This design was run with a modified .lib file in place of the original IHP SG13G2 PDK's. Gate delays, capacitances and power were changed (see the excerpt below), so these are not the results of the original IHP SG13G2. The PDK's .lef, .gds and wire RC files are unchanged.

**config.mk**
```make
export PLATFORM = ihp-sg13g2
export DESIGN_NAME = dll_sar_ctrl
export DESIGN_NICKNAME = d
export VERILOG_FILES = /design/src/rtl/dll_sar_ctrl.sv
export SDC_FILE = /design/constraint.sdc
export NUM_CORES = 1
export LEC_CHECK = 0
export BUFFER_PORTS_ARGS = -buffer_cell sg13g2_buf_1
export CAP_MARGIN = 20
export CORE_AREA = 25 25 88 91
export CTS_CLUSTER_SIZE = 8
export DETAILED_ROUTE_END_ITERATION = 7
export DIE_AREA = 0 0 113 116
export LIB_FILES = /design/modified/sg13g2_stdcell_typ_1p20V_25C.lib
export PLACE_DENSITY_LB_ADDON = 0.25
export SYNTH_ARGS = -nofsm -noshare
export SYNTH_HDL_FRONTEND = slang
export SYNTH_SLANG_ARGS = --single-unit
```
**constraint.sdc**
```tcl
create_clock -name clk4 -period 1.1 [get_ports clk4]
set_input_delay 0.22 -clock clk4 [delete_from_list [all_inputs] [get_ports clk4]]
set_output_delay 0.22 -clock clk4 [all_outputs]
set_load 0.05 [all_outputs]
```
**src/rtl/dll_sar_ctrl.sv**
```systemverilog
// dll_sar_ctrl: SAR delay-code controller for a DLL. Runs a WIDTH-step binary search
// on the phase-detector result; define SAR_TRACK_EN to add +/-1 tracking with lock detection.
module dll_sar_ctrl #(
  parameter int WIDTH    = 10,
  parameter int LOCK_CNT = 4
) (
  input  logic             clk4,
  input  logic             rst,
  input  logic             start,
  input  logic             comp,
  output logic [WIDTH-1:0] Q,
  output logic [WIDTH-1:0] Q_next,
  output logic             busy,
  output logic             done,
  output logic             locked,
  output logic [1:0]       state_dbg
);

  localparam int IW = $clog2(WIDTH);
  localparam logic [WIDTH-1:0] Q_MID   = {1'b1, {(WIDTH-1){1'b0}}};
  localparam logic [WIDTH-1:0] Q_MAX   = {WIDTH{1'b1}};
  localparam logic [IW-1:0]    IDX_TOP = IW'(WIDTH-1);

  typedef enum logic [1:0] {
    S_IDLE   = 2'd0,
    S_SEARCH = 2'd1,
    S_TRACK  = 2'd2
  } state_t;

  state_t           state_q, state_d;
  logic [WIDTH-1:0] q_q, q_d;
  logic [IW-1:0]    idx_q, idx_d, idx_m1;
  logic             busy_q, busy_d;
  logic             done_q, done_d;
  logic             locked_q, locked_d;

`ifdef SAR_TRACK_EN
  localparam logic [3:0] LOCK_MAX = 4'(LOCK_CNT);
  logic [3:0] cnt_q, cnt_d;
  logic       prev_q, prev_d;
  logic       sat;
`else
  // The lock threshold has no role when tracking is compiled out.
  logic [3:0] lock_cnt_unused;
  assign lock_cnt_unused = 4'(LOCK_CNT);
`endif

  always_comb begin
    state_d  = state_q;
    q_d      = q_q;
    idx_d    = idx_q;
    done_d   = 1'b0;
    locked_d = locked_q;
    idx_m1   = idx_q - 1'b1;
`ifdef SAR_TRACK_EN
    cnt_d    = cnt_q;
    prev_d   = prev_q;
    sat      = 1'b0;
`endif
    case (state_q)
      S_IDLE: begin
        if (start) begin
          q_d      = Q_MID;
          idx_d    = IDX_TOP;
          locked_d = 1'b0;
          state_d  = S_SEARCH;
        end
      end
      S_SEARCH: begin
`ifdef SAR_TRACK_EN
        prev_d = comp;
`endif
        if (idx_q != '0) begin
          // Lag means the trial bit overshot: drop it, then try the next lower bit.
          if (comp) q_d[idx_q] = 1'b0;
          q_d[idx_m1] = 1'b1;
          idx_d       = idx_m1;
        end else begin
          q_d[0] = ~comp;
          done_d = 1'b1;
`ifdef SAR_TRACK_EN
          cnt_d   = '0;
          state_d = S_TRACK;
`else
          locked_d = 1'b1;
          state_d  = S_IDLE;
`endif
        end
      end
`ifdef SAR_TRACK_EN
      S_TRACK: begin
        if (start) begin
          q_d      = Q_MID;
          idx_d    = IDX_TOP;
          locked_d = 1'b0;
          cnt_d    = '0;
          state_d  = S_SEARCH;
        end else begin
          sat = comp ? (q_q == '0) : (q_q == Q_MAX);
          if (!sat) q_d = comp ? (q_q - 1'b1) : (q_q + 1'b1);
          // Lock means the loop dithers one LSB around the edge without pinning at a rail.
          if (sat || (comp == prev_q)) cnt_d = '0;
          else if (cnt_q != LOCK_MAX)  cnt_d = cnt_q + 1'b1;
          prev_d   = comp;
          locked_d = (cnt_d == LOCK_MAX);
        end
      end
`endif
      default: state_d = S_IDLE;
    endcase
    busy_d = (state_d == S_SEARCH);
  end

  always_ff @(posedge clk4 or posedge rst) begin
    if (rst) begin
      state_q  <= S_IDLE;
      q_q      <= Q_MID;
      idx_q    <= IDX_TOP;
      busy_q   <= 1'b0;
      done_q   <= 1'b0;
      locked_q <= 1'b0;
`ifdef SAR_TRACK_EN
      cnt_q    <= '0;
      prev_q   <= 1'b0;
`endif
    end else begin
      state_q  <= state_d;
      q_q      <= q_d;
      idx_q    <= idx_d;
      busy_q   <= busy_d;
      done_q   <= done_d;
      locked_q <= locked_d;
`ifdef SAR_TRACK_EN
      cnt_q    <= cnt_d;
      prev_q   <= prev_d;
`endif
    end
  end

  assign Q         = q_q;
  assign Q_next    = q_d;
  assign busy      = busy_q;
  assign done      = done_q;
  assign locked    = locked_q;
  assign state_dbg = state_q;

endmodule

```
**ihp-sg13g2_excerpts/config.mk**
```make
# From ihp-sg13g2/config.mk (excerpt)
# The design's config.mk overrides what is set with ?=.
export DONT_USE_CELLS += \
sg13g2_lgcp_1 \
sg13g2_sighold \
sg13g2_slgcp_1 \
sg13g2_dfrbp_2
export IO_PLACER_V ?= Metal2
export IO_PLACER_H ?= Metal3
export CORE_MARGIN ?= 17.5
export PLACE_DENSITY ?= 0.65
export MIN_ROUTING_LAYER    ?= Metal2
export MAX_ROUTING_LAYER    ?= Metal5
```
**ihp-sg13g2_excerpts/tech.lef**
```lef
# From ihp-sg13g2/lef/sg13g2_tech.lef (excerpt)
LAYER Metal1
  TYPE ROUTING ;
  DIRECTION HORIZONTAL ;
  PITCH 0.42 ;
  WIDTH 0.16 ;
END Metal1
LAYER Metal2
  TYPE ROUTING ;
  DIRECTION VERTICAL ;
  PITCH 0.48 ;
  WIDTH 0.20 ;
END Metal2
LAYER Metal3
  TYPE ROUTING ;
  DIRECTION HORIZONTAL ;
  PITCH 0.42 ;
  WIDTH 0.20 ;
END Metal3
LAYER Metal4
  TYPE ROUTING ;
  DIRECTION VERTICAL ;
  PITCH 0.48 ;
  WIDTH 0.20 ;
END Metal4
LAYER Metal5
  TYPE ROUTING ;
  DIRECTION HORIZONTAL ;
  PITCH 0.42 ;
  WIDTH 0.20 ;
END Metal5
# From ihp-sg13g2/lef/sg13g2_stdcell.lef (excerpt)
SITE CoreSite
  CLASS CORE ;
  SIZE 0.48 BY 3.78 ;
END CoreSite
```
**ihp-sg13g2_excerpts/setRC.tcl**
```tcl
# From ihp-sg13g2/setRC.tcl (excerpt)
# kohm/um and pF/um, for estimates until the routed wires are extracted.
set_layer_rc -layer Metal2 -resistance 2.53519E-03 -capacitance 1.69121E-04
set_layer_rc -layer Metal3 -resistance 1.54329E-03 -capacitance 1.82832E-04
set_layer_rc -layer Metal4 -resistance 6.31424E-04 -capacitance 1.66454E-04
set_layer_rc -layer Metal5 -resistance 6.84051E-04 -capacitance 8.57431E-05
set_wire_rc -signal -resistance 2.07259E-03 -capacitance 1.73072E-04
set_wire_rc -clock -resistance 2.48603E-03 -capacitance 1.44812E-04
```
**ihp-sg13g2_excerpts/modified/cells.lib**
```liberty
/* modified .lib (not the original values) */
/* Excerpt of the modified library that the flow read. It holds, for a selection of cell families,
   the type with the most total area after synthesis (run 1). It also covers part of the worst setup
   path after layout (run 1). Delay tables are given for some arcs of that path, cut to the rows and
   columns near its slews and loads. Further tables are examples, with their first few index points
   only. Everything else is left out. */
/* /design/modified/sg13g2_stdcell_typ_1p20V_25C.lib (modified) */
library (sg13g2_stdcell_typ_1p20V_25C) {
  delay_model : table_lookup;
  capacitive_load_unit (1,pf);
  leakage_power_unit : "1pW";
  time_unit : "1ns";
  voltage_unit : "1V";
  nom_voltage : 1.2;
  power_lut_template (POWER_7x7ds1) {
    variable_1 : input_transition_time;
    variable_2 : total_output_net_capacitance;
  }
  lu_table_template (TIMING_DELAY_7x7ds1) {
    variable_1 : input_net_transition;
    variable_2 : total_output_net_capacitance;
  }
  power_lut_template (passive_POWER_7x1ds1) {
    variable_1 : input_transition_time;
  }
  cell (sg13g2_a21o_1) {
    area : 12.7008;
    cell_leakage_power : 118.722;
    pin (X) {
      direction : "output";
      function : "((A1*A2)+B1)";
      timing () {
        related_pin : "A1";
        timing_sense : positive_unate;
        timing_type : combinational;
        cell_rise (TIMING_DELAY_7x7ds1) {
          index_1 ("0.0186, 0.0966");
          index_2 ("0.001, 0.0234");
          values ( \
            "0.064615, 0.121168", \
            "0.0933144, 0.149967" \
          );
        }
      }
    }
    pin (A1) {
      direction : "input";
      capacitance : 0.00304369;
    }
    pin (A2) {
      direction : "input";
      capacitance : 0.00314422;
    }
    pin (B1) {
      direction : "input";
      capacitance : 0.00294743;
    }
  }
  cell (sg13g2_and2_1) {
    area : 9.072;
    cell_leakage_power : 63.3006;
    pin (X) {
      direction : "output";
      function : "(A*B)";
      timing () {
        related_pin : "A";
        timing_sense : positive_unate;
        timing_type : combinational;
        cell_rise (TIMING_DELAY_7x7ds1) {
          index_1 ("0.0186, 0.0966, 0.174");
          index_2 ("0.001, 0.0234");
          values ( \
            "0.0543639, 0.110767", \
            "0.0807595, 0.137961", \
            "0.098081, 0.15596" \
          );
        }
      }
    }
    pin (A) {
      direction : "input";
      capacitance : 0.00251713;
    }
    pin (B) {
      direction : "input";
      capacitance : 0.00251076;
    }
  }
  cell (sg13g2_buf_4) {
    area : 14.5152;
    pin (X) {
      direction : "output";
      function : "A";
      timing () {
        related_pin : "A";
        timing_sense : positive_unate;
        timing_type : combinational;
        cell_fall (TIMING_DELAY_7x7ds1) {
          index_1 ("0.0966, 0.174");
          index_2 ("0.001, 0.0936, 0.156");
          values ( \
            "0.120813, 0.199717, 0.242756", \
            "0.150675, 0.232103, 0.275104" \
          );
        }
      }
    }
    pin (A) {
      direction : "input";
      capacitance : 0.00359109;
    }
  }
  cell (sg13g2_buf_8) {
    area : 23.5872;
    cell_leakage_power : 277.076;
    pin (X) {
      direction : "output";
      function : "A";
      timing () {
        related_pin : "A";
        timing_sense : positive_unate;
        timing_type : combinational;
        cell_fall (TIMING_DELAY_7x7ds1) {
          index_1 ("0.0186, 0.0966");
          index_2 ("0.001, 0.1872");
          values ( \
            "0.0762794, 0.155587", \
            "0.12124, 0.202011" \
          );
        }
      }
      internal_power () {
        related_pin : "A";
        rise_power (POWER_7x7ds1) {
          index_1 ("0.0186, 0.0966, 0.174");
          index_2 ("0.001, 0.1872");
          values ( \
            "0.04318, 0.0481185", \
            "0.0423294, 0.0457466", \
            "0.042861, 0.0450314" \
          );
        }
      }
    }
    pin (A) {
      direction : "input";
      capacitance : 0.00830881;
    }
  }
  cell (sg13g2_dfrbpq_1) {
    area : 48.9888;
    cell_leakage_power : 418.623;
    pin (Q) {
      direction : "output";
      function : "IQ";
    }
    pin (CLK) {
      direction : "input";
      capacitance : 0.00307434;
      internal_power () {
        rise_power (passive_POWER_7x1ds1) {
          index_1 ("0.0186, 0.0966");
          values ( \
            "0.00872697, 0.0084218" \
          );
        }
      }
    }
    pin (D) {
      direction : "input";
      capacitance : 0.00157578;
    }
    pin (RESET_B) {
      direction : "input";
      capacitance : 0.00564619;
    }
    ff (IQ,IQN) {
      clear : "RESET_B'";
      clocked_on : "CLK";
      next_state : "D";
    }
  }
  cell (sg13g2_dfrbpq_2) {
    area : 50.8032;
    pin (Q) {
      direction : "output";
      function : "IQ";
      timing () {
        related_pin : "CLK";
        timing_sense : non_unate;
        timing_type : rising_edge;
        cell_rise (TIMING_DELAY_7x7ds1) {
          index_1 ("0.0186, 0.0966, 0.174");
          index_2 ("0.001, 0.0468");
          values ( \
            "0.164129, 0.23446", \
            "0.200927, 0.271249", \
            "0.226101, 0.296407" \
          );
        }
      }
    }
    pin (CLK) {
      direction : "input";
      capacitance : 0.00308476;
    }
    pin (D) {
      direction : "input";
      capacitance : 0.00157984;
    }
    pin (RESET_B) {
      direction : "input";
      capacitance : 0.0056951;
    }
    ff (IQ,IQN) {
      clear : "RESET_B'";
      clocked_on : "CLK";
      next_state : "D";
    }
  }
  cell (sg13g2_inv_1) {
    area : 5.4432;
    cell_leakage_power : 27.7214;
    pin (Y) {
      direction : "output";
      function : "!(A)";
      timing () {
        related_pin : "A";
        timing_sense : negative_unate;
        timing_type : combinational;
        cell_rise (TIMING_DELAY_7x7ds1) {
          index_1 ("0.0186, 0.0966");
          index_2 ("0.001, 0.0234");
          values ( \
            "0.0183026, 0.0755582", \
            "0.0354517, 0.113367" \
          );
        }
      }
    }
    pin (A) {
      direction : "input";
      capacitance : 0.00361299;
    }
  }
  cell (sg13g2_mux2_1) {
    area : 18.144;
    cell_leakage_power : 177.364;
    pin (X) {
      direction : "output";
      function : "(!S*A0)+(S*A1)";
      timing () {
        related_pin : "A0";
        timing_sense : positive_unate;
        timing_type : combinational;
        cell_rise (TIMING_DELAY_7x7ds1) {
          index_1 ("0.0186, 0.0966");
          index_2 ("0.001, 0.0234");
          values ( \
            "0.0730967, 0.138437", \
            "0.105955, 0.171603" \
          );
        }
      }
    }
    pin (A0) {
      direction : "input";
      capacitance : 0.00297519;
    }
    pin (A1) {
      direction : "input";
      capacitance : 0.00308653;
    }
    pin (S) {
      direction : "input";
      capacitance : 0.00540383;
    }
  }
  cell (sg13g2_nand2_1) {
    area : 7.2576;
    cell_leakage_power : 32.4982;
    pin (Y) {
      direction : "output";
      function : "!(A*B)";
    }
    pin (A) {
      direction : "input";
      capacitance : 0.00259734;
    }
    pin (B) {
      direction : "input";
      capacitance : 0.00268031;
    }
  }
  cell (sg13g2_nand4_1) {
    area : 10.8864;
    pin (Y) {
      direction : "output";
      function : "!(A*B*C*D)";
      timing () {
        related_pin : "D";
        timing_sense : negative_unate;
        timing_type : combinational;
        cell_fall (TIMING_DELAY_7x7ds1) {
          index_1 ("0.0186, 0.0966, 0.174");
          index_2 ("0.001, 0.0234");
          values ( \
            "0.066365, 0.208712", \
            "0.0870352, 0.231988", \
            "0.1012, 0.250749" \
          );
        }
      }
    }
    pin (A) {
      direction : "input";
      capacitance : 0.00258393;
    }
    pin (B) {
      direction : "input";
      capacitance : 0.00270931;
    }
    pin (C) {
      direction : "input";
      capacitance : 0.00272616;
    }
    pin (D) {
      direction : "input";
      capacitance : 0.00269941;
    }
  }
  cell (sg13g2_nor2b_1) {
    area : 9.072;
    cell_leakage_power : 72.9445;
    pin (Y) {
      direction : "output";
      function : "!(A+!B_N)";
    }
    pin (A) {
      direction : "input";
      capacitance : 0.00382976;
    }
    pin (B_N) {
      direction : "input";
      capacitance : 0.00296837;
    }
  }
  cell (sg13g2_nor3_2) {
    area : 16.3296;
    pin (Y) {
      direction : "output";
      function : "!(A+B+C)";
      timing () {
        related_pin : "C";
        timing_sense : negative_unate;
        timing_type : combinational;
        cell_rise (TIMING_DELAY_7x7ds1) {
          index_1 ("0.0186, 0.0966, 0.174");
          index_2 ("0.001, 0.0468");
          values ( \
            "0.0467609, 0.256061", \
            "0.0702227, 0.285667", \
            "0.084629, 0.316582" \
          );
        }
      }
    }
    pin (A) {
      direction : "input";
      capacitance : 0.00754519;
    }
    pin (B) {
      direction : "input";
      capacitance : 0.00753486;
    }
    pin (C) {
      direction : "input";
      capacitance : 0.00729912;
    }
  }
  cell (sg13g2_nor4_2) {
    area : 21.7728;
    pin (Y) {
      direction : "output";
      function : "!(A+B+C+D)";
      timing () {
        related_pin : "D";
        timing_sense : negative_unate;
        timing_type : combinational;
        cell_fall (TIMING_DELAY_7x7ds1) {
          index_1 ("0.0966, 0.174");
          index_2 ("0.001, 0.0468");
          values ( \
            "0.0477538, 0.124178", \
            "0.0602287, 0.159621" \
          );
        }
      }
    }
    pin (A) {
      direction : "input";
      capacitance : 0.00754413;
    }
    pin (B) {
      direction : "input";
      capacitance : 0.00748948;
    }
    pin (C) {
      direction : "input";
      capacitance : 0.0074304;
    }
    pin (D) {
      direction : "input";
      capacitance : 0.0072495;
    }
  }
  cell (sg13g2_o21ai_1) {
    area : 9.072;
    cell_leakage_power : 105.111;
    pin (Y) {
      direction : "output";
      function : "!((A1+A2)*B1)";
      timing () {
        related_pin : "A1";
        timing_sense : negative_unate;
        timing_type : combinational;
        cell_rise (TIMING_DELAY_7x7ds1) {
          index_1 ("0.0186, 0.0966, 0.174");
          index_2 ("0.001, 0.0234, 0.039");
          values ( \
            "0.05481, 0.183374, 0.271407", \
            "0.0781856, 0.209946, 0.298211", \
            "0.0933849, 0.232687, 0.321275" \
          );
        }
      }
      internal_power () {
        related_pin : "B1";
        rise_power (POWER_7x7ds1) {
          index_1 ("0.0186, 0.0966, 0.174");
          index_2 ("0.001, 0.0234, 0.039");
          values ( \
            "0.0012946, 0.00168719, 0.00168136", \
            "0.00117737, 0.00150676, 0.00153655", \
            "0.00129071, 0.00139619, 0.00150042" \
          );
        }
      }
    }
    pin (A1) {
      direction : "input";
      capacitance : 0.00380985;
    }
    pin (A2) {
      direction : "input";
      capacitance : 0.00377488;
    }
    pin (B1) {
      direction : "input";
      capacitance : 0.00362688;
    }
  }
  cell (sg13g2_or3_1) {
    area : 12.7008;
    cell_leakage_power : 91.4423;
    pin (X) {
      direction : "output";
      function : "(A+B+C)";
      timing () {
        related_pin : "A";
        timing_sense : positive_unate;
        timing_type : combinational;
        cell_rise (TIMING_DELAY_7x7ds1) {
          index_1 ("0.0186, 0.0966");
          index_2 ("0.001, 0.0234, 0.039");
          values ( \
            "0.0419617, 0.0859281, 0.11434", \
            "0.0685373, 0.11276, 0.141146" \
          );
        }
      }
    }
    pin (A) {
      direction : "input";
      capacitance : 0.00259423;
    }
    pin (B) {
      direction : "input";
      capacitance : 0.00252763;
    }
    pin (C) {
      direction : "input";
      capacitance : 0.00240308;
    }
  }
  cell (sg13g2_tielo) {
    area : 7.2576;
    cell_leakage_power : 37.0227;
    pin (L_LO) {
      direction : "output";
      function : "0";
    }
  }
}
```
# results with the modified .lib
### Cells and area after synthesis (run 1), for the excerpt's cell types

Instances and area
* dfrbpq_1: count 17, area 832.8 um^2
* o21ai_1: count 10, area 90.7 um^2
* buf_8: count 3, area 70.8 um^2
* nand2_1: count 9, area 65.3 um^2
* and2_1: count 6, area 54.4 um^2
* nor2b_1: count 6, area 54.4 um^2
* a21o_1: count 3, area 38.1 um^2
* inv_1: count 5, area 27.2 um^2
* or3_1: count 2, area 25.4 um^2
* mux2_1: count 1, area 18.1 um^2
* buf_4: count 1, area 14.5 um^2
* nand4_1: count 1, area 10.9 um^2
* tielo: count 1, area 7.3 um^2
* other types (16): count 41, area 399.1 um^2
* total: count 106, area 1709.1 um^2

### Slew, load and delay along the final worst setup path (run 1)

Extracted parasitics: loads include the wires, and delays are computed at the effective capacitance, not at the whole load.

* path kind: register to output
* launch clock arrival: 0.2433 ns

Arcs
* dfrbpq_2: pins CLK->Q, edge in and out rise->rise, input wire delay 0.0000 ns, slew at the input 0.0764 ns, load capacitance 0.0269 pF, arc delay 0.2310 ns, arrival at the output 0.4742 ns
* nand4_1: pins D->Y, edge in and out rise->fall, input wire delay 0.0004 ns, slew at the input 0.0646 ns, load capacitance 0.0133 pF, arc delay 0.1575 ns, arrival at the output 0.6321 ns
* buf_4: pins A->X, edge in and out fall->fall, input wire delay 0.0002 ns, slew at the input 0.1420 ns, load capacitance 0.0197 pF, arc delay 0.1545 ns, arrival at the output 0.7868 ns
* nor3_2: pins C->Y, edge in and out fall->rise, input wire delay 0.0004 ns, slew at the input 0.0406 ns, load capacitance 0.0112 pF, arc delay 0.1004 ns, arrival at the output 0.8875 ns
* nor4_2: pins D->Y, edge in and out rise->fall, input wire delay 0.0002 ns, slew at the input 0.1055 ns, load capacitance 0.0124 pF, arc delay 0.0687 ns, arrival at the output 0.9564 ns
* buf_8: pins A->X, edge in and out fall->fall, input wire delay 0.0002 ns, slew at the input 0.0587 ns, load capacitance 0.0533 pF, arc delay 0.1214 ns, arrival at the output 1.0780 ns

* arrival time: 1.0789 ns
* data required time: 0.8800 ns
* slack: -0.1989 ns

# results with the modified .lib
==> reports/summary.txt, run 1 <==
PwrDens -> 1500 nW/µm²
Root Driver -> buf_2
Finished Core Util -> 0.611
Input/output buffers -> 27
GR Layer Usage Metal3 -> 0.0661
All-Layer GR Usage -> 0.0427
Most frequent cells in the layout -> buf_1, buf_8, dfrbpq_1, buf_2, o21ai_1
Simple-Gate Fraction of Synth Area -> 0.297
Max Freq -> 770 MHz
Synth warnings -> 1
Routed Antenna Nets -> 0
Mux cell area share after synthesis -> 0.0106
Gate Count Post-Synth -> 106
Final wirelength -> 3890 µm
Layout cell share with drive strength beyond 1 -> 0.287
Unique masters post-synth -> 29
Final worst setup slack -> -0.199 ns
Period Utilization, post-route -> 1.18
CTS Buf Count -> 5
Clock latency on the worst-skew pair -> 0.24 ns
Slew @ Worst Pin -> 0.276 ns
Final setup skew -> 0.0100 ns
Post-DP HPWL -> 3050 µm
Failing checks -> negative setup slack
Routability cong. -> 0.522
Most common library cell in the layout ignoring fill and taps -> buf_1
Slew Limit Headroom -> 0.890
Seq cells post-synth -> 17
Vias in the first global route -> 965
Max FO, Critical Path -> 5
WL/cell -> 23.3 µm
Ports -> 29
Status -> finished, violations left
TritonCTS clock tree -> done
Fin area -> 2450 µm²
Largest net degree at the start of global routing -> 9
Max-fanout violation count -> 0
Longest Clk Path Bufs -> 2
Dpl cells -> 146
Non-Filler Instances -> 167
Tmin final -> 1.30 ns
Core Region -> 4010 µm²
Final #Nets -> 170
First-pass iteration count of the detailed router -> 4
Syn nets -> 110
Worst VDD drop -> 15.2 mV
Unrepaired setup endpoints after global routing -> yes
Slew Viols, Final -> 0
Synthesized area -> 1710 µm²
N_diodes -> 0
GRT Residual Overflow -> 0
Metal2 Use GR -> 0.109
Vias per inst -> 5.76
P&R area growth vs syn -> 43.4%
Busiest grt layer -> Metal2
Top post-synthesis cells by area -> dfrbpq_1, o21ai_1, buf_8
Die Y -> 116 µm
WP data arrival -> 1.08 ns
Starting Density -> 0.426
# hold bufs at CTS -> 0
WS Path Type -> reg2out
CP Capture Type -> output port
DP Area -> 2190 µm²
CTS Sinks -> 17
Xor and xnor area share after synthesis -> 0
Setup crit start kind -> register
Largest family of logic cells by synthesized area -> simple AND/OR/NAND/NOR gates
Compound-Gate Fraction of Synth Area -> 0.112
GRT Metal4 Usage -> 0
Reg clk slew, reported paths -> 0.08 ns
Tapcell Cnt -> 0
DRC -> 0
Die area -> 13100 µm²
Initial antenna violation count -> 0
LEAKAGE -> 0.0698 µW
Vias -> 962
Place WS -> -0.0311 ns
Synthesized area per cell -> 16.1 µm²
Die Wd -> 113 µm
Hold crit path type -> in2async
FP Rows -> 17
Number of max-cap violations -> 0
First-pass GRT wire length -> 6050 µm
H-tree Lvls -> 2
DR iter-0 viols -> 65
Register area share after synthesis -> 0.487
Setup violators final -> 10
Synth area leader -> dfrbpq_1
Synth top area share -> 0.487
Final hold violations -> 0
Worst Path Required -> 0.88 ns
Filler instances -> 220
Fin Hold WS -> 0.256 ns
-- cells by family after synthesis --
group / after synthesis
and+or+nand+nor: 54
muxes: 1
AOI/OAI and AO/OA: 19
DFF: 17
other: 1
buffers and inverters: 14
-- metal layers --
layer	vias up	routed length, µm
Metal1	493	-
Metal2	450	2170
Metal3	19	1650
Metal4	0	65
Metal5	-	0
-- metrics by stage --
stage | setup TNS, ns | total power [µW]
floorplan | -0.216 | 2370
global placement | 0 | 3150
detailed placement | -0.0788 | 3190
CTS | -1.84 | 3610
global route | -2.85 | 3870
finish | -1.81 | 3670
-- final cells by class --
class / instances / area [µm²] / area share
Clock buffer: 5 / 45.4 / 0.0185
Tie cell: 1 / 7.26 / 0.00296
Sequential cell: 17 / 842 / 0.343
Multi-Input combinational cell: 74 / 802 / 0.327
Clock inverter: 3 / 16.3 / 0.00666
Timing Repair Buffer: 62 / 711 / 0.290
Inverter: 5 / 27.2 / 0.0111
-- path summary, 6_finish.rpt --
kind	slack (ns)	end	cells after the start	startpoint
max in group asynchronous	0.59	Q[3]	3	rst
hold reg to reg	0.31	idx_q[1]	2	idx_q[0]
hold / removal	0.26	locked	2	rst
setup reg to reg	0.12	Q[9]	6	idx_q[0]
setup / recovery	-0.20	Q_next[7]	5	idx_q[1]
min in group clk4	0.30	state_dbg[0]	3	start
-- critical path: stages (launching register included) --
cell      delay, ns
dfrbpq_2       0.23
nand4_1        0.16
buf_4          0.15
nor3_2         0.10
nor4_2         0.07
buf_8          0.12
-- cells in the mapped netlist (all sizes together) --
cell type / n
or4: 1
dfrbpq: 17
a21o: 3
nand3: 3
mux2: 1
and2: 6
a221oi: 1
nand3b: 2
inv: 5
nor3: 6
o21ai: 10
tielo: 1
or3: 2
nor2b: 7
nand4: 1
nor4: 2
a22oi: 2
buf: 9
and4: 1
a21oi: 3
and3: 2
nand2b: 5
nand2: 9
nor2: 7
-- flip-flops by register name, summed over array words and instances (netlist names) --
| register | flops |
|---|---|
| Q | 10 |
| done | 1 |
| idx_q | 4 |
| locked | 1 |
| state_dbg | 1 |
-- report_power, final --
group	total, µW	switching [µW]	internal, µW
Sequential	1060	121	940
Clock	268	154	114
Combinational	2340	1320	1020
-- repair_timing --
item	in CTS	in global routing
setup endpoints to repair	12	12
pin swaps	11	6
setup buffers	9	5
hold endpoints to repair	0	0
resized for setup	15	6
No activity file was read; power rests on OpenSTA's default activity.
==> inputs of run 2 (changes only) <==
--- a/config.mk
+++ b/config.mk
@@ -13,6 +13,7 @@
 export DIE_AREA = 0 0 113 116
 export LIB_FILES = /design/modified/sg13g2_stdcell_typ_1p20V_25C.lib
 export PLACE_DENSITY_LB_ADDON = 0.25
+export REMOVE_ABC_BUFFERS = 1
 export SYNTH_ARGS = -nofsm -noshare
 export SYNTH_HDL_FRONTEND = slang
 export SYNTH_SLANG_ARGS = --single-unit
# results with the modified .lib
==> run 2 against run 1 <==
Against the previous run: the flow still finishes with violations (negative setup slack); worst setup slack worse by 0.066 ns; non-clock buffer count unchanged; critical path type unchanged; design area up 0.74%; wire length grew 4.0%; die area is the same; highest routed layer unchanged; sequential share of layout area shrank 0.25 points; register-to-register slack about the same; sequential cell count stayed put; sequential power about the same.
==> reports/summary.txt, run 2 (synthesis gave the netlist of run 1 again) <==
Max Freq -> 733 MHz (-4.8%)
DRC -> 0 (unchanged)
Internal Power -> 2100 µW (+1.5%)
DR iter-0 viols -> 62 (-4.6%)
Unrepaired setup endpoints after global routing -> yes
Power Total -> 3700 µW (+0.94%)
Die area -> 13100 µm² (unchanged)
DP Area -> 2170 µm² (-0.91%)
Root Driver -> buf_2
CTS Buf Count -> 5 (unchanged)
Buf+Inv Stages, Crit Path -> 3 (+1)
Max FO, Critical Path -> 7 (+2)
Reg area -> 842 µm² (unchanged)
Reg power frac -> 0.288 (about the same)
Core Region -> 4010 µm² (unchanged)
Final worst setup slack -> -0.264 ns (-0.0656 ns)
Slew @ Worst Pin -> 0.284 ns (+0.00773 ns)
Die Y -> 116 µm (unchanged)
All-Layer GR Usage -> 0.0445 (+0.00188)
# hold bufs at CTS -> 0 (unchanged)
Worst flop-to-flop path startpoint -> state_dbg[0]
Final setup skew -> 0.00827 ns (-0.00176 ns)
Setup violators final -> 10 (unchanged)
WL/cell -> 24.2 µm (+4.0%)
Vias in the first global route -> 977 (+1.2%)
Failing checks -> negative setup slack
CP Capture Type -> output port
Period Utilization, post-route -> 1.24 (+0.0596)
Layout cell share with drive strength beyond 1 -> 0.275 (-0.0120)
N_diodes -> 0 (unchanged)
Vias per inst -> 5.60 (-2.7%)
Vias -> 936 (-2.7%)
Metal3 WL post-DR -> 1640 µm (-0.97%)
Routed Antenna Nets -> 0 (unchanged)
Tapcell Cnt -> 0 (unchanged)
Final hold violations -> 0 (unchanged)
CP top delay family -> buffers and inverters
Die Wd -> 113 µm (unchanged)
Crit path launch -> state_dbg[0]
Initial antenna violation count -> 0 (unchanged)
Post-DP HPWL -> 3010 µm (-1.2%)
P&R area growth vs syn -> 44.5%
Longest Clk Path Bufs -> 2 (unchanged)
FP Rows -> 17 (unchanged)
Routed length on Metal4 -> 90 µm (+38%)
Worst Path Required -> 0.88 ns (about the same)
Fin area -> 2470 µm² (+0.74%)
Ports -> 29 (unchanged)
Place WS -> -0.0399 ns (-0.00883 ns)
Clock latency on the worst-skew pair -> 0.24 ns (about the same)
Area of the multi-input gates -> 793 µm² (-1.1%)
R2R cell count -> 6 (unchanged)
Clock power frac -> 0.074 (about the same)
Final wirelength -> 4040 µm (+4.0%)
CTS Sinks -> 17 (unchanged)
Tmin final -> 1.36 ns (+0.0656 ns)
Sw Ratio -> 0.432 (-0.00292)
Non-Filler Instances -> 167 (unchanged)
Slew Viols, Final -> 0 (unchanged)
H-tree Lvls -> 2 (unchanged)
Fin Hold WS -> 0.282 ns (+0.0257 ns)
LEAKAGE -> 0.0698 µW (about the same)
WP data arrival -> 1.14 ns (+0.06 ns)
Status -> finished, violations left
Setup crit start kind -> register
R2r endpoint -> Q[3]
TritonCTS clock tree -> done
Routability cong. -> 0.491 (-6.0%)
R2r setup slk -> 0.12 ns (about the same)
Filler instances -> 220 (unchanged)
Slowest-stage cell, CP -> dfrbpq_2
Number of flip-flops in the largest register -> 10 (unchanged)
Max incr delay on CP -> 0.21 ns (-0.02 ns)
Cells along the critical path -> buf_8 -> nand4_1 -> buf_1 -> nor3_2 -> nor3_2 -> buf_8
Comb power frac -> 0.638 (about the same)
Starting Density -> 0.426 (unchanged)
Slew Limit Headroom -> 0.887 (-0.00308)
Most common library cell in the layout ignoring fill and taps -> buf_1
GRT Residual Overflow -> 0 (unchanged)
WS Path Type -> reg2out
NetSw -> 1600 µW (+0.26%)
Most frequent cells in the layout -> buf_1, buf_8, dfrbpq_1, buf_2, o21ai_1
Hold crit path type -> in2async
Input/output buffers -> 27 (unchanged)
Worst VDD drop -> 14.0 mV (-7.7%)
PwrDens -> 1500 nW/µm² (+0.19%)
Number of max-cap violations -> 0 (unchanged)
Dpl cells -> 149 (+2.1%)
First-pass GRT wire length -> 6350 µm (+5.0%)
Max-fanout violation count -> 0 (unchanged)
Reg clk slew, reported paths -> 0.07 ns (about the same)
Largest net degree at the start of global routing -> 9 (unchanged)
Metal2 wire length -> 2320 µm (+6.9%)
Final #Nets -> 170 (unchanged)
First-pass iteration count of the detailed router -> 4 (unchanged)
## run 2: cell types whose count changed in the layout (fill, tap and decap cells not counted)
cell	previous run	this run
a21oi_2	1	0
nor2_1	5	4
nor2_2	2	3
buf_4	3	0
nor2b_1	4	6
a21oi_1	2	3
nor2b_2	3	1
buf_8	14	17
## run 2: area by class of cell
class	instances	share of cell area
clock buffers	5	0.0184
inverters	5	0.0110
tie cells	1	0.00294
multi-input cells	74	0.321
clock inverters	3	0.00661
repair buffers	62	0.299
flip-flops and latches	17	0.341
## run 2: timing repair
item | CTS | global route
pin swaps | 8 | 3
setup buffers | 7 | 4
gates resized for setup | 17 | 11
setup endpoints to repair | 12 | 12
## run 2: power by group through the flow
| stage | logic, µW | registers (µW) | clock network (µW) |
|---|---|---|---|
| 6_report | 2360 | 1070 | 273 |
| 5_1_grt | 2510 | 1090 | 310 |
| 4_1_cts | 2260 | 1070 | 284 |
| 3_5_place_dp | 2070 | 1070 | 0 |
| 3_3_place_gp | 2050 | 1060 | 0 |
| 2_1_floorplan | 793 | 1400 | 0 |
## run 2: routing by layer
layer	share of wire	track usage	vias to the layer above
Metal1	-	-	489
Metal5	0	0	-
Metal3	0.40	0.0644	19
Metal4	0.022	0	0
Metal2	0.57	0.119	428
## run 2: through the flow
step | setup TNS [ns] | util
2_1_floorplan | -6.58 | -
3_3_place_gp | -0.122 | 0.541
3_5_place_dp | -0.171 | 0.541
4_1_cts | -2.23 | 0.594
5_1_grt | -3.23 | 0.616
6_report | -2.16 | 0.616
## run 2: worst max path at each step
stage | to | depth (start not counted)
3_5_place_dp | Q_next[2] | 6
6_report | Q_next[3] | 6
2_1_floorplan | Q[7] | 3
4_1_cts | Q_next[6] | 6
3_3_place_gp | Q_next[1] | 6
5_1_grt | Q_next[3] | 6
==> inputs of run 3 (changes only) <==
--- a/config.mk
+++ b/config.mk
@@ -14,6 +14,7 @@
 export LIB_FILES = /design/modified/sg13g2_stdcell_typ_1p20V_25C.lib
 export PLACE_DENSITY_LB_ADDON = 0.25
 export REMOVE_ABC_BUFFERS = 1
+export SKIP_LAST_GASP = 1
 export SYNTH_ARGS = -nofsm -noshare
 export SYNTH_HDL_FRONTEND = slang
 export SYNTH_SLANG_ARGS = --single-unit
==> constraint.sdc (replaced) <==
create_clock -name clk4 -period 1.6 [get_ports clk4]
set_input_delay 0.32 -clock clk4 [delete_from_list [all_inputs] [get_ports clk4]]
set_output_delay 0.32 -clock clk4 [all_outputs]
set_load 0.05 [all_outputs]
# results with the modified .lib
==> run 3 against run 2 <==
Against the previous run: the run now ends clean; combinational power is 45% lower; register-to-register slack better by 0.49 ns; global-route usage is 0.60 points lower; via count shrank 10%; largest cell class unchanged; worst setup slack improved by 0.36 ns; sequential share of layout area is 5.1 points higher.
==> reports/summary.txt, run 3 (synthesis gave the netlist of run 1 again) <==
Most common library cell in the layout ignoring fill and taps -> buf_1
Input/output buffers -> 27 (unchanged)
Die Y -> 116 µm (unchanged)
Vias in the first global route -> 892 (-8.7%)
Hold worst-path end -> Q[2]
FP Rows -> 17 (unchanged)
P&R area growth vs syn -> 24.7%
R2r setup slk -> 0.61 ns (+0.49 ns)
Hold path depth -> 2
Vias per inst -> 5.68 (+1.3%)
Sw Ratio -> 0.455 (+0.0227)
TritonCTS clock tree -> done
R2R cell count -> 5 (-1)
Starting Density -> 0.426 (unchanged)
Max Freq -> 664 MHz
Routed Antenna Nets -> 0 (unchanged)
DRC -> 0 (unchanged)
GR Layer Usage Metal3 -> 0.0596 (-0.00476)
Max-fanout violation count -> 0 (unchanged)
CTS Sinks -> 17 (unchanged)
Reg area -> 835 µm² (-0.86%)
Root Driver -> buf_2
Slew Viols, Final -> 0 (unchanged)
Ports -> 29 (unchanged)
Status -> finished, final reports clean
R2r endpoint -> state_dbg[0]
Final hold violations -> 0 (unchanged)
Die area -> 13100 µm² (unchanged)
Most frequent cells in the layout -> buf_1, dfrbpq_1, o21ai_1, nand2_1, buf_2
PwrDens -> 1040 nW/µm² (-31%)
Worst Path Required -> 1.28 ns (+0.40 ns)
Final setup TNS -> 0 ns (+2.16 ns)
Reg power frac -> 0.333 (+0.045)
Post-DP HPWL -> 2820 µm (-6.4%)
Hold crit path type -> reg2reg
Worst VDD drop -> 10.5 mV (-26%)
Max incr delay on CP -> 0.29 ns (+0.08 ns)
Slowest-stage cell, CP -> dfrbpq_1
Cells along the critical path -> buf_1 -> nand2b_1 -> nor3_1 -> o21ai_1 -> buf_8
All-Layer GR Usage -> 0.0385 (-0.00603)
Setup crit start kind -> register
Slew @ Worst Pin -> 0.280 ns (-0.00351 ns)
Number of max-cap violations -> 0 (unchanged)
Vias -> 840 (-10%)
Initial antenna violation count -> 0 (unchanged)
Tapcell Cnt -> 0 (unchanged)
Number of flip-flops in the largest register -> 10 (unchanged)
Comb power frac -> 0.587 (-0.051)
Power Total -> 2210 µW (-40%)
Routability cong. -> 0.492 (about the same)
First-pass GRT wire length -> 5490 µm (-13%)
H-tree Lvls -> 2 (unchanged)
Buf+Inv Stages, Crit Path -> 2 (-1)
Area of the multi-input gates -> 744 µm² (-6.2%)
N_diodes -> 0 (unchanged)
Largest net degree at the start of global routing -> 9 (unchanged)
Die Wd -> 113 µm (unchanged)
NetSw -> 1000 µW (-37%)
Period Utilization, post-route -> 0.941
WL/cell -> 23.3 µm (-4.0%)
Tmin final -> 1.51 ns
Reg clk slew, reported paths -> 0.07 ns (about the same)
CP Capture Type -> output port
Hold_sp -> Q[2]
Slew Limit Headroom -> 0.888 (+0.00140)
Longest Clk Path Bufs -> 2 (unchanged)
Final setup skew -> 0.00280 ns (-0.00547 ns)
# hold bufs at CTS -> 0 (unchanged)
Fin Hold WS -> 0.304 ns (+0.0220 ns)
Busiest grt layer -> Metal2
Setup violators final -> 0 (-10)
CP top delay family -> buffers and inverters
GRT Residual Overflow -> 0 (unchanged)
Clock power frac -> 0.080 (+0.006)
GRT Metal4 Usage -> 0 (unchanged)
Worst flop-to-flop path startpoint -> idx_q[2]
Clock latency on the worst-skew pair -> 0.23 ns (about the same)
First-pass iteration count of the detailed router -> 4 (unchanged)
Final #Nets -> 151 (-11%)
Max FO, Critical Path -> 8 (+1)
Layout cell share with drive strength beyond 1 -> 0.162 (-0.113)
Metal2 Use GR -> 0.0981 (-0.0211)
Internal Power -> 1200 µW (-43%)
DR iter-0 viols -> 61 (-1.6%)
Final wirelength -> 3440 µm (-15%)
Filler instances -> 248 (+13%)
WS Path Type -> reg2out
Unrepaired setup endpoints after global routing -> yes
LEAKAGE -> 0.0796 µW (+14%)
Core Region -> 4010 µm² (unchanged)
CTS Buf Count -> 5 (unchanged)
WP data arrival -> 1.19 ns (+0.05 ns)
## run 3: layout make-up
| type | count | share of cell area |
|---|---|---|
| clock inverters | 3 | 0.00766 |
| multi-input cells | 74 | 0.349 |
| flip-flops and latches | 17 | 0.391 |
| tie cells | 1 | 0.00340 |
| clock buffers | 5 | 0.0213 |
| inverters | 5 | 0.0128 |
| repair buffers | 43 | 0.214 |
## run 3: repair_timing
action                     in CTS  in global routing
resized for setup               1                  7
setup endpoints to repair       1                  9
setup buffers                   0                  1
hold endpoints to repair        0                  0
pin swaps                       0                  0
## run 3: layer usage
layer   wire length [µm]  vias to the layer above
Metal1                 -                      453
Metal2              1910                      380
Metal4                36                        0
Metal3              1490                        7
Metal5                 0                        -
## run 3: power groups by stage
stage	combinational (µW)	clock, µW	sequential (µW)
final	1300	177	736
after global routing	1390	209	753
after CTS	1280	185	734
after detailed placement	1280	0	743
after global placement	1270	0	739
after floorplan	545	0	964
## run 3: worst max-delay path by stage
stage | slack (ns) | end | startpoint | cells after the start
after floorplan | -0.34 | Q[7] | state_dbg[0] | 3
after global placement | 0.23 | Q_next[2] | comp | 5
after detailed placement | 0.22 | Q_next[2] | comp | 5
after CTS | 0.02 | Q_next[7] | state_dbg[0] | 5
after global routing | -0.04 | Q_next[0] | idx_q[3] | 5
final | 0.09 | Q_next[1] | idx_q[2] | 5
## run 3: through the flow
stage	instance area (µm²)	setup WS, ns	utilization	cells
2_1_floorplan	1590	-0.342	-	97
3_3_place_gp	2020	0.230	0.504	139
3_5_place_dp	2020	0.216	0.504	139
4_1_cts	2080	0.0173	0.520	147
5_1_grt	2130	-0.0409	0.532	148
6_report	2130	0.0946	0.532	148
## run 3: worst reg2reg max path, delay by kind of cell (launching register included)
family	cells	stage delay [ns]
buf+inv	2	0.38
flops	1	0.29
simple gates	3	0.20
